--- src/rtl/lc3b_control.sv ---
// LC-3b multicycle control FSM: fetch/decode/execute sequencing.
// Outputs are registered from the next state, so they track the state.
module lc3b_control (
  input  logic       clk,
  input  logic       reset,
  input  logic [3:0] opcode,
  input  logic       ir11,
  input  logic       ir5,
  input  logic       ir4,
  input  logic       branch_enable,
  input  logic       mar0,
  input  logic       mem_resp,
  output logic       load_pc,
  output logic       load_ir,
  output logic       load_regfile,
  output logic       load_mar,
  output logic       load_mdr,
  output logic       load_cc,
  output logic [1:0] pcmux_sel,
  output logic       adjmux_sel,
  output logic       storemux_sel,
  output logic       destmux_sel,
  output logic [1:0] alumux_sel,
  output logic [3:0] aluop,
  output logic [1:0] marmux_sel,
  output logic [1:0] mdrmux_sel,
  output logic [2:0] regfilemux_sel,
  output logic       mem_read,
  output logic       mem_write,
  output logic [1:0] mem_byte_enable
);

  localparam logic [3:0] OP_BR   = 4'h0;
  localparam logic [3:0] OP_ADD  = 4'h1;
  localparam logic [3:0] OP_LDB  = 4'h2;
  localparam logic [3:0] OP_STB  = 4'h3;
  localparam logic [3:0] OP_JSR  = 4'h4;
  localparam logic [3:0] OP_AND  = 4'h5;
  localparam logic [3:0] OP_LDR  = 4'h6;
  localparam logic [3:0] OP_STR  = 4'h7;
  localparam logic [3:0] OP_NOT  = 4'h9;
  localparam logic [3:0] OP_LDI  = 4'ha;
  localparam logic [3:0] OP_STI  = 4'hb;
  localparam logic [3:0] OP_JMP  = 4'hc;
  localparam logic [3:0] OP_SHF  = 4'hd;
  localparam logic [3:0] OP_LEA  = 4'he;
  localparam logic [3:0] OP_TRAP = 4'hf;

  localparam logic [3:0] ALU_ADD  = 4'd0;
  localparam logic [3:0] ALU_AND  = 4'd1;
  localparam logic [3:0] ALU_NOT  = 4'd2;
  localparam logic [3:0] ALU_PASS = 4'd3;
  localparam logic [3:0] ALU_SLL  = 4'd4;
  localparam logic [3:0] ALU_SRL  = 4'd5;
  localparam logic [3:0] ALU_SRA  = 4'd6;

  typedef enum logic [4:0] {
    FETCH1, FETCH2, FETCH3, DECODE,
    S_ADD, S_AND, S_NOT, S_SHF,
    BR_TAKEN, S_JMP, S_JSR, S_LEA,
    CALC_ADDR, LD_RD, LD_WB,
    LDI_RD1, LDI_MAR,
    ST_MDR, ST_WR, STI_RD1, STI_MAR,
    TRAP1, TRAP_RD, TRAP3
  } state_t;

  typedef struct packed {
    logic       load_pc;
    logic       load_ir;
    logic       load_regfile;
    logic       load_mar;
    logic       load_mdr;
    logic       load_cc;
    logic [1:0] pcmux_sel;
    logic       adjmux_sel;
    logic       storemux_sel;
    logic       destmux_sel;
    logic [1:0] alumux_sel;
    logic [3:0] aluop;
    logic [1:0] marmux_sel;
    logic [1:0] mdrmux_sel;
    logic [2:0] regfilemux_sel;
    logic       mem_read;
    logic       mem_write;
    logic [1:0] mem_byte_enable;
  } ctl_t;

  state_t state_q, state_d, st;
  ctl_t   ctl_q, ctl_d;
  logic   byte_op;

  assign byte_op = (opcode == OP_LDB) || (opcode == OP_STB);

  always_comb begin
    state_d = state_q;
    unique case (state_q)
      FETCH1:  state_d = FETCH2;
      FETCH2:  if (mem_resp) state_d = FETCH3;
      FETCH3:  state_d = DECODE;
      DECODE: begin
        unique case (opcode)
          OP_ADD:  state_d = S_ADD;
          OP_AND:  state_d = S_AND;
          OP_NOT:  state_d = S_NOT;
          OP_SHF:  state_d = S_SHF;
          OP_BR:   state_d = branch_enable ? BR_TAKEN : FETCH1;
          OP_JMP:  state_d = S_JMP;
          OP_JSR:  state_d = S_JSR;
          OP_LEA:  state_d = S_LEA;
          OP_TRAP: state_d = TRAP1;
          OP_LDR, OP_LDB, OP_LDI,
          OP_STR, OP_STB, OP_STI:
                   state_d = CALC_ADDR;
          default: state_d = FETCH1;
        endcase
      end
      CALC_ADDR: begin
        unique case (opcode)
          OP_LDI:         state_d = LDI_RD1;
          OP_STI:         state_d = STI_RD1;
          OP_STR, OP_STB: state_d = ST_MDR;
          default:        state_d = LD_RD;
        endcase
      end
      LD_RD:   if (mem_resp) state_d = LD_WB;
      LDI_RD1: if (mem_resp) state_d = LDI_MAR;
      LDI_MAR: state_d = LD_RD;
      STI_RD1: if (mem_resp) state_d = STI_MAR;
      STI_MAR: state_d = ST_MDR;
      ST_MDR:  state_d = ST_WR;
      ST_WR:   if (mem_resp) state_d = FETCH1;
      TRAP1:   state_d = TRAP_RD;
      TRAP_RD: if (mem_resp) state_d = TRAP3;
      default: state_d = FETCH1;
    endcase
  end

  // Decode the state being entered so the registered outputs line up with it.
  always_comb begin
    st = reset ? FETCH1 : state_d;
    ctl_d = '0;
    ctl_d.aluop = ALU_ADD;
    ctl_d.mem_byte_enable = 2'b11;
    unique case (st)
      FETCH1: begin
        ctl_d.load_mar = 1'b1;
        ctl_d.marmux_sel = 2'd1;
        ctl_d.load_pc = 1'b1;
      end
      FETCH2, LD_RD, LDI_RD1, STI_RD1, TRAP_RD: begin
        ctl_d.mem_read = 1'b1;
        ctl_d.load_mdr = 1'b1;
        ctl_d.mdrmux_sel = 2'd1;
      end
      FETCH3: ctl_d.load_ir = 1'b1;
      S_ADD, S_AND, S_NOT, S_SHF: begin
        ctl_d.load_regfile = 1'b1;
        ctl_d.load_cc = 1'b1;
        ctl_d.alumux_sel = {1'b0, ir5 & (st != S_NOT) & (st != S_SHF)};
        unique case (st)
          S_AND:   ctl_d.aluop = ALU_AND;
          S_NOT:   ctl_d.aluop = ALU_NOT;
          S_SHF:   ctl_d.aluop = ir4 ? (ir5 ? ALU_SRA : ALU_SRL) : ALU_SLL;
          default: ctl_d.aluop = ALU_ADD;
        endcase
      end
      BR_TAKEN: begin
        ctl_d.load_pc = 1'b1;
        ctl_d.pcmux_sel = 2'd1;
      end
      S_JMP: begin
        ctl_d.aluop = ALU_PASS;
        ctl_d.load_pc = 1'b1;
        ctl_d.pcmux_sel = 2'd2;
      end
      S_JSR: begin
        ctl_d.load_regfile = 1'b1;
        ctl_d.destmux_sel = 1'b1;
        ctl_d.regfilemux_sel = 3'd2;
        ctl_d.load_pc = 1'b1;
        ctl_d.adjmux_sel = ir11;
        ctl_d.pcmux_sel = ir11 ? 2'd1 : 2'd2;
        ctl_d.aluop = ir11 ? ALU_ADD : ALU_PASS;
      end
      S_LEA: begin
        ctl_d.load_regfile = 1'b1;
        ctl_d.regfilemux_sel = 3'd3;
        ctl_d.load_cc = 1'b1;
      end
      CALC_ADDR: begin
        ctl_d.load_mar = 1'b1;
        ctl_d.alumux_sel = byte_op ? 2'd3 : 2'd2;
      end
      LD_WB: begin
        ctl_d.load_regfile = 1'b1;
        ctl_d.load_cc = 1'b1;
        ctl_d.regfilemux_sel = (opcode == OP_LDB) ? 3'd4 : 3'd1;
      end
      LDI_MAR, STI_MAR: begin
        ctl_d.load_mar = 1'b1;
        ctl_d.marmux_sel = 2'd2;
      end
      ST_MDR: begin
        ctl_d.storemux_sel = 1'b1;
        ctl_d.aluop = ALU_PASS;
        ctl_d.load_mdr = 1'b1;
        ctl_d.mdrmux_sel = (opcode == OP_STB) ? 2'd2 : 2'd0;
      end
      ST_WR: begin
        ctl_d.mem_write = 1'b1;
        if (opcode == OP_STB)
          ctl_d.mem_byte_enable = mar0 ? 2'b10 : 2'b01;
      end
      TRAP1: begin
        ctl_d.load_regfile = 1'b1;
        ctl_d.destmux_sel = 1'b1;
        ctl_d.regfilemux_sel = 3'd2;
        ctl_d.load_mar = 1'b1;
        ctl_d.marmux_sel = 2'd3;
      end
      TRAP3: begin
        ctl_d.load_pc = 1'b1;
        ctl_d.pcmux_sel = 2'd3;
      end
      default: ;
    endcase
  end

  always_ff @(posedge clk) begin
    if (reset) state_q <= FETCH1;
    else       state_q <= state_d;
    ctl_q <= ctl_d;
  end

  assign load_pc         = ctl_q.load_pc;
  assign load_ir         = ctl_q.load_ir;
  assign load_regfile    = ctl_q.load_regfile;
  assign load_mar        = ctl_q.load_mar;
  assign load_mdr        = ctl_q.load_mdr;
  assign load_cc         = ctl_q.load_cc;
  assign pcmux_sel       = ctl_q.pcmux_sel;
  assign adjmux_sel      = ctl_q.adjmux_sel;
  assign storemux_sel    = ctl_q.storemux_sel;
  assign destmux_sel     = ctl_q.destmux_sel;
  assign alumux_sel      = ctl_q.alumux_sel;
  assign aluop           = ctl_q.aluop;
  assign marmux_sel      = ctl_q.marmux_sel;
  assign mdrmux_sel      = ctl_q.mdrmux_sel;
  assign regfilemux_sel  = ctl_q.regfilemux_sel;
  assign mem_read        = ctl_q.mem_read;
  assign mem_write       = ctl_q.mem_write;
  assign mem_byte_enable = ctl_q.mem_byte_enable;

endmodule

--- config.mk ---
export PLATFORM = ihp-sg13g2
export DESIGN_NAME = lc3b_control
export DESIGN_NICKNAME = d
export VERILOG_FILES = /design/src/rtl/lc3b_control.sv
export SDC_FILE = /design/constraint.sdc
export NUM_CORES = 1
export LEC_CHECK = 0
export ABC_CLOCK_PERIOD_IN_PS = 1400
export BUFFER_PORTS_ARGS = -buffer_cell sg13g2_buf_4
export CORE_AREA = 30 30 113 116
export DETAILED_ROUTE_END_ITERATION = 8
export DIE_AREA = 0 0 143 146
export PLACE_DENSITY = 0.76
export SYNTH_ARGS = -nofsm -noshare
export SYNTH_HDL_FRONTEND = slang
export SYNTH_SLANG_ARGS = --single-unit
export TNS_END_PERCENT = 100
--- constraint.sdc ---
create_clock -name clk -period 1.4 [get_ports clk]
set_input_delay 0 -clock clk [delete_from_list [all_inputs] [get_ports clk]]
set_output_delay 0 -clock clk [all_outputs]
set_load 0.005 [all_outputs]
# Yosys cells after proc, flatten, opt, wreduce, memory -nomap -nowiden
# Index checks and enable logic that the tools add are counted.
word_totals:
  in_bits: 12
  regBits: 33
  output_inout_bits: 28
  word_cells: 126
op_classes:
  mux: 37
  reduce_logical: 17
  n_eq_ne: 51
  bitwise: 2
ops:
  columns: ["operator", "n"]
  rows:
  - ["$eq 5x5->1 const B", 15]
  - ["$pmux 5 s14", 1]
  - ["$eq 5x4->1 const B", 11]
  - ["$pmux 5 s10", 1]
  - ["$mux 5", 7]
  - ["$eq 4x4->1 const B", 7]
  - ["$eq 5x3->1 const B", 4]
  - ["$pmux 3 s3", 2]
  - ["$reduce_or 6->1", 3]
  - ["$eq 4x3->1 const B", 4]
  - ["$eq 5x2->1 const B", 3]
  - ["$pmux 5 s3", 1]
  - ["$reduce_or 5->1", 3]
  - ["$mux 2", 7]
  - ["$pmux 4 s3", 1]
  - ["$eq 5x1->1 const B", 2]
  - ["$logic_not 5->1", 2]
  - ["$mux 1", 10]
  - ["$ne 5x3->1 const B", 2]
  - ["$eq 4x2->1 const B", 2]
  - ["$pmux 2 s2", 2]
  - ["$pmux 2 s4", 1]
  - ["$reduce_or 2->1", 4]
  - ["$reduce_or 8->1", 1]
  - ["other kinds (9)", 11]

# Depth between registers and ports, before layout
# Gate-level depths: netlist (run 1).
logic_depth:
  depth_word: 9
  mapped_depth: 9
  mapped_depth_nobuf: 7

# Worst setup path after synthesis (run 1)
# Ideal clock, no wire load.
synth_path:
  path_type: "register to register"
  start: "reg state_q[1]"
  end: "reg ctl_q, in the netlist load_regfile"
  synth_period_minus_slack_ns: 1.375
  setup_slack_ns: 0.025
  n_path_buf: 2
  required_ns: 1.270
  arrival_ns: 1.246
  setup_ns: 0.130
  stages_incl_launch_ff: 9
  cell_sequence: "dfrbpq_1 -> buf_8 -> nand3b_1 -> or3_1 -> o21ai_1 -> or3_1 -> buf_4 -> nand4_1 -> nand4_1"
synth_rtl:
  columns: ["item", "line", "rtl"]
  rows:
  - ["from (decl)", "88", "state_t state_q, state_d, st;"]
  - ["from (signal assigned)", "231", "else state_q <= state_d;"]
  - ["to (signal assigned)", "232", "ctl_q <= ctl_d;"]
  - ["to (decl)", "89", "ctl_t ctl_q, ctl_d;"]

==> results of run 1 <==
-- area by class of cell --
class	count	area [µm²]	share of cell area
inverters	10	56.25	0.01110
repair buffers	133	1361	0.2685
tie cells	33	239.5	0.04726
multi-input cells	156	1704	0.3362
flip-flops and latches	32	1577	0.3111
clock buffers	9	130.6	0.02578
-- what timing repair did --
action                     CTS  global route
gates resized for setup     19            34
hold buffers                 4             0
setup buffers               16            15
setup endpoints to repair   23            27
pin swaps                   17            26
hold endpoints to repair     5             0
-- through the flow --
step                setup TNS, ns  hold slack (ns)  total power, mW
floorplan                       0          0.06427            1.538
global placement          -0.7679           0.1424            1.694
detailed placement        -0.9546           0.1533            1.704
CTS                      -0.02564         0.004096            2.182
global route               -2.993          0.01275            2.317
finish                     -1.215          0.01213            2.223
-- final timing paths --
check | slack [ns] | end
worst max register to register | -0.10 | load_regfile$_DFF_P_
worst max-delay path | -0.10 | load_regfile$_DFF_P_
worst min register to register | 0.67 | load_ir$_DFF_P_
worst min-delay path | 0.01 | aluop[0]$_SDFF_PN0_
-- flip-flops by register name, indices dropped and copies added (netlist names) --
register,count
adjmux_sel,1
alumux_sel,2
aluop,3
destmux_sel,1
load_cc,1
load_ir,1
load_mar,1
load_mdr,1
load_pc,1
load_regfile,1
marmux_sel,2
mdrmux_sel,2
mem_byte_enable,2
mem_read,1
mem_write,1
pcmux_sel,2
regfilemux_sel,3
state_q,5
storemux_sel,1
-- worst max-delay path, delay by kind of cell, from the launching register on --
| kind | cells | cell delay (ns) |
|---|---|---|
| AND/OR/NAND/NOR | 3 | 0.25 |
| buffers and inverters | 5 | 0.54 |
| AO/OA/AOI/OAI | 3 | 0.38 |
| flip-flops | 1 | 0.21 |
-- power breakdown --
part	total, mW	switching [mW]	internal, mW
Sequential	1.31	0.0174	1.30
Combinational	0.470	0.242	0.228
Clock	0.439	0.204	0.234
-- cells in the final DEF, fill, tap and decap left out, types with 6 or more instances in the layout --
cell type  count
nor2b_1        6
nor2_1        11
nor3_1         9
buf_4         47
tiehi         32
buf_1         61
nand3_1       11
buf_2         28
nand4_1        7
and2_1         7
dfrbpq_1      27
o21ai_1       14
nand2_1       15
inv_1          9
nand2b_1       7
a21oi_2        6
nor4_2         8
-- metal layers --
layer / vias to the layer above / GRT usage / wire length, µm
Metal5: - / 0 / 0
Metal4: 0 / 0 / 516
Metal3: 101 / 0.07122 / 3096
Metal2: 900 / 0.1369 / 4485
Metal1: 1053 / - / -
-- logic make-up (layout without fill, tap and decap cells) --
group                     after synthesis  after routing  share of synthesized area
and+or+nand+nor                       116            116                     0.3326
AOI/OAI and AO/OA                      37             37                     0.1134
DFF                                    32             32                     0.4734
buffers and inverters                  21            152                    0.06192
other                                   2             33                   0.004384
xor gates and xnor gates                2              2                   0.008768
muxes                                   1              1                   0.005480
==> flow_metrics.tcl, run 1 <==
set metrics [dict create \
    num_rows 22 \
    clkSlewWorstSetupHoldPaths_ns 0.04 \
    grt_usage 0.05044 \
    postLayoutSetupSlackWorst_ns -0.1044 \
    die_w_um 143 \
    synth_area_leaders "dfrbpq_1 47%, nand2_1 3.9%, o21ai_1 3.8%" \
    grt_start_max_net_pins 9 \
    nFillCells 308 \
    num_vias 2054 \
    yosys_warnings 1 \
    dp_slack_ns -0.07632 \
    setup.worst_path.start_class "register" \
    via_per_inst 5.507 \
    yosysMostFrequentCell "dfrbpq_1" \
    dp.cells 330 \
    finalClockSkew_ns 0.006783 \
    r2r_start "state_q[2]$_DFF_P_" \
    synth_top_area_cell "dfrbpq_1" \
    insertedDiodeCount 0 \
    max_freq_ghz 0.6647 \
    syn_inst 211 \
    num_io_pins 40 \
    irDropWorstVdd_mv 4.231 \
    drc_errors 0 \
    avgSynthCellArea_um2 15.69 \
    path_class "reg -> reg" \
    place.gp.congestion 0.4885 \
    area_delta_synth_final_pct 53.04 \
    worstPathRequired_ns 1.49 \
    die_height_um 146 \
    slew_headroom 0.9099 \
    hp-start "ir4" \
    core_um2 6866 \
    finalNetCount 387 \
    cts_max_path_buffers 2 \
    fanout_violations 0 \
    fin_crit_ns 1.504 \
    cts_tree "built" \
    drv_cap 0 \
    post-route-period-util 1.075 \
    synth_area_um2 3311 \
    arrival_ns 1.59 \
    drt_iter0_markers 147 \
    violations "setup timing" \
    worst_path_most_repeated_cell "buf_2" \
    setup_viol 23 \
    hpwl_um 6013 \
    dieArea_um2 20880 \
    start_util 0.4823 \
    cp_cell_sequence "nand3b_1 > buf_2 > nor3_2 > a221oi_1 > buf_2 > buf_1 > buf_2 > a21oi_1 > o21ai_1 > buf_2 > nand4_1" \
    cp_max_fo 5 \
    p_leak_nw 150.1 \
    ant_nets 0 \
    final_max_slew_viol_count 0 \
    drive_gt1_frac 0.3217 \
    rsz0062_at_grt "yes" \
    r2r_cells 11 \
    yosysSeqAreaShare 0.4734 \
    synth_top_cells_by_count "32 x dfrbpq_1, 18 x nand2_1, 15 x nor2_1" \
    grt_pass1_vias 1903 \
    synth.distinct_cells 35 \
    tap_cells 0 \
    avgRoutedWirePerCell_um 21.71 \
    cts_made_buffers 9 \
    antenna_found_initial 0 \
    tightest_slew_ns 0.2259 \
    placed_cell_area_um2 4402 \
    p_per_area_nw_per_um2 438.6 \
    first_pass_iters 4 \
    finalHoldViolations 0 \
    holdPathStages 3 \
    grt_pass1_wl_um 11710 \
    design_area_um2 5068 \
    io_buffers 38 \
    synth_top_area_frac 0.4734 \
    synth_top_flop_cell "dfrbpq_1" \
    cp-end-kind "register" \
    insertion_delay_ns 0.22 \
    ys_ff_latch 32 \
    crit_slowest_cell "dfrbpq_2" \
    wl_um 8098 \
    clockRootBuffer "buf_4" \
    final_cells 373 \
    grt-ovfl-total 0 \
    cts.htree.levels 3 \
    hold_path_class "in -> reg" \
    clock-sinks 32 \
    cp-startpoint "state_q[2]$_DFF_P_" \
    status "complete, but fails checks" \
    fin_util 0.7381 \
    critical_path.max_stage_delay_ns 0.21 \
]
No activity file was read; power rests on OpenSTA's default activity.
==> inputs of run 2 (changes only) <==
--- a/config.mk
+++ b/config.mk
@@ -5,12 +5,13 @@
 export SDC_FILE = /design/constraint.sdc
 export NUM_CORES = 1
 export LEC_CHECK = 0
+export ABC_AREA = 1
 export ABC_CLOCK_PERIOD_IN_PS = 1400
 export BUFFER_PORTS_ARGS = -buffer_cell sg13g2_buf_4
-export CORE_AREA = 30 30 113 116
+export CORE_AREA = 30 30 112 115
 export DETAILED_ROUTE_END_ITERATION = 8
-export DIE_AREA = 0 0 143 146
-export PLACE_DENSITY = 0.76
+export DIE_AREA = 0 0 142 145
+export PLACE_DENSITY = 0.74
 export SYNTH_ARGS = -nofsm -noshare
 export SYNTH_HDL_FRONTEND = slang
 export SYNTH_SLANG_ARGS = --single-unit
==> flow_metrics.tcl, run 2 <==
set metrics [dict create \
    status "complete, but fails checks" \
    violations "setup timing" \
    setup.worst_path.start_class "register" \
    finalClockSkew_ns 0.008498 \
    clkSlewWorstSetupHoldPaths_ns 0.04 \
    num_io_pins 40 \
    layout_commonest_cell "buf_1" \
    yosys_warnings 1 \
    hpwl_um 5642 \
    wl_um 7800 \
    p_leak_nw 153.3 \
    area_delta_synth_final_pct 56.43 \
    fin_crit_ns 1.506 \
    die_w_um 142 \
    first_pass_iters 4 \
    finalPower_mw 2.118 \
    ant_nets 0 \
    clockRootBuffer "buf_4" \
    synth_top_cells_by_count "56 x nand2_1, 32 x dfrbpq_1, 27 x inv_1" \
    cts_made_buffers 9 \
    finalNetCount 394 \
    ys_ff_latch 32 \
    path_class "reg -> reg" \
    yosysSeqAreaShare 0.4980 \
    drv_cap 0 \
    drt_iter0_markers 171 \
    insertedDiodeCount 0 \
    p_per_area_nw_per_um2 430.1 \
    finalHoldViolations 0 \
    max_freq_ghz 0.6639 \
    top_register "state_q" \
    insertion_delay_ns 0.22 \
    synth_area_leaders "dfrbpq_1 50%, nand2_1 13%, nand3_1 5.5%" \
    cts_max_path_buffers 2 \
    synth_top_flop_cell "dfrbpq_1" \
    io_buffers 38 \
    syn_inst 223 \
    cp_max_fo 4 \
    cp-end-kind "register" \
    fanout_violations 0 \
    core_um2 6786 \
    num_rows 22 \
    drive_gt1_frac 0.3605 \
    irDropWorstVdd_mv 5.061 \
    worstPathRequired_ns 1.50 \
    place.gp.congestion 0.4963 \
    layout_common_cells "62 x buf_1, 47 x buf_4, 39 x nand2_1, 32 x tiehi, 27 x dfrbpq_1" \
    setup_viol 19 \
    cts_tree "built" \
    arrival_ns 1.61 \
    drc_errors 0 \
    start_util 0.4639 \
    largest_register_ffs 5 \
    num_vias 1925 \
    grt-ovfl-total 0 \
    synth_area_um2 3148 \
    tightest_slew_ns 0.2015 \
    hold_path_class "in -> reg" \
    grt_pass1_vias 1844 \
    synth_top_area_frac 0.4980 \
    dieArea_um2 20590 \
    grt_usage 0.05186 \
    antenna_found_initial 0 \
    avgRoutedWirePerCell_um 20.53 \
    avgSynthCellArea_um2 14.12 \
    postLayoutSetupSlackWorst_ns -0.1061 \
    synth.distinct_cells 27 \
    via_per_inst 5.066 \
    synth_top_area_cell "dfrbpq_1" \
    yosysMostFrequentCell "nand2_1" \
    clock-sinks 32 \
    die_height_um 145 \
    grt_start_max_net_pins 9 \
    fin_tns_setup_ns -1.038 \
    tap_cells 0 \
    final_max_slew_viol_count 0 \
    post-route-period-util 1.076 \
    grt_pass1_wl_um 11760 \
    rsz0062_at_grt "yes" \
    cts.htree.levels 3 \
    slew_headroom 0.9196 \
]
-- run 2: worst paths after layout --
path / start / endpoint / slack, ns / cells past startpoint
hold / removal: opcode[3] / regfilemux_sel[2]$_SDFF_PN0_ / 0.04 / 3
hold reg to reg: state_q[4]$_DFF_P_ / state_q[2]$_DFF_P_ / 0.72 / 6
setup reg to reg: state_q[4]$_DFF_P_ / pcmux_sel[0]$_SDFF_PN0_ / -0.11 / 16
setup / recovery: state_q[4]$_DFF_P_ / pcmux_sel[0]$_SDFF_PN0_ / -0.11 / 16
-- run 2: metrics by stage --
stage	hold slack, ns	utilization	cells	instance area, µm²	worst slack [ns]
floorplan	0.06293	-	254	3373	0.1115
global placement	0.1495	0.6326	342	4293	-0.1353
detailed placement	0.1541	0.6326	342	4293	-0.1544
CTS	0.01559	0.6936	372	4707	-0.02712
global route	0.03375	0.7257	380	4924	-0.2043
finish	0.03980	0.7257	380	4924	-0.1061
-- run 2: final cells by class --
cell class | count | area, µm²
Fill cell | 323 | 1862
Clock buffer | 9 | 130.6
Inverter | 30 | 190.5
Multi-Input combinational cell | 158 | 1564
Tie cell | 33 | 239.5
Sequential cell | 32 | 1577
Timing Repair Buffer | 118 | 1223
-- run 2: kinds of logic (layout without fill, tap and decap cells) --
| family | Yosys count | after routing | synth area share |
|---|---|---|---|
| compound gates | 13 | 13 | 0.04032 |
| buf+inv | 31 | 157 | 0.05821 |
| simple gates | 145 | 145 | 0.3989 |
| other cells | 2 | 33 | 0.004611 |
| flops | 32 | 32 | 0.4980 |
-- run 2: repair_timing --
item / CTS / global route
endpoints found under the setup margin: 25 / 28
endpoints found under the hold margin: 5 / 0
hold buffers: 4 / 0
pin swaps: 19 / 19
setup buffers: 18 / 9
resized for setup: 24 / 42
-- run 2: report_power, final --
part | total, mW | internal (mW) | switching, mW
logic | 0.363 | 0.171 | 0.192
registers | 1.31 | 1.30 | 0.0167
clock network | 0.440 | 0.234 | 0.206
total | 2.12 | 1.70 | 0.415
-- run 2: per-layer routing --
layer,wire length (µm),track usage,part of all wire
Metal5,17,0,0.0022
Metal4,585,0,0.075
Metal3,2990,0.07421,0.38
Metal2,4206,0.1397,0.54
-- run 2: worst max-delay path, stage by stage (launching register included) --
cell	delay, ns
dfrbpq_2	0.22
inv_4	0.04
nand3_1	0.05
buf_2	0.09
nor2_2	0.05
nor2_1	0.06
nand2_1	0.08
nor2_2	0.11
nand2_2	0.09
inv_2	0.04
nand3_1	0.13
inv_1	0.07
buf_1	0.09
nand2_2	0.07
buf_2	0.10
nor2b_2	0.05
nand2b_1	0.07
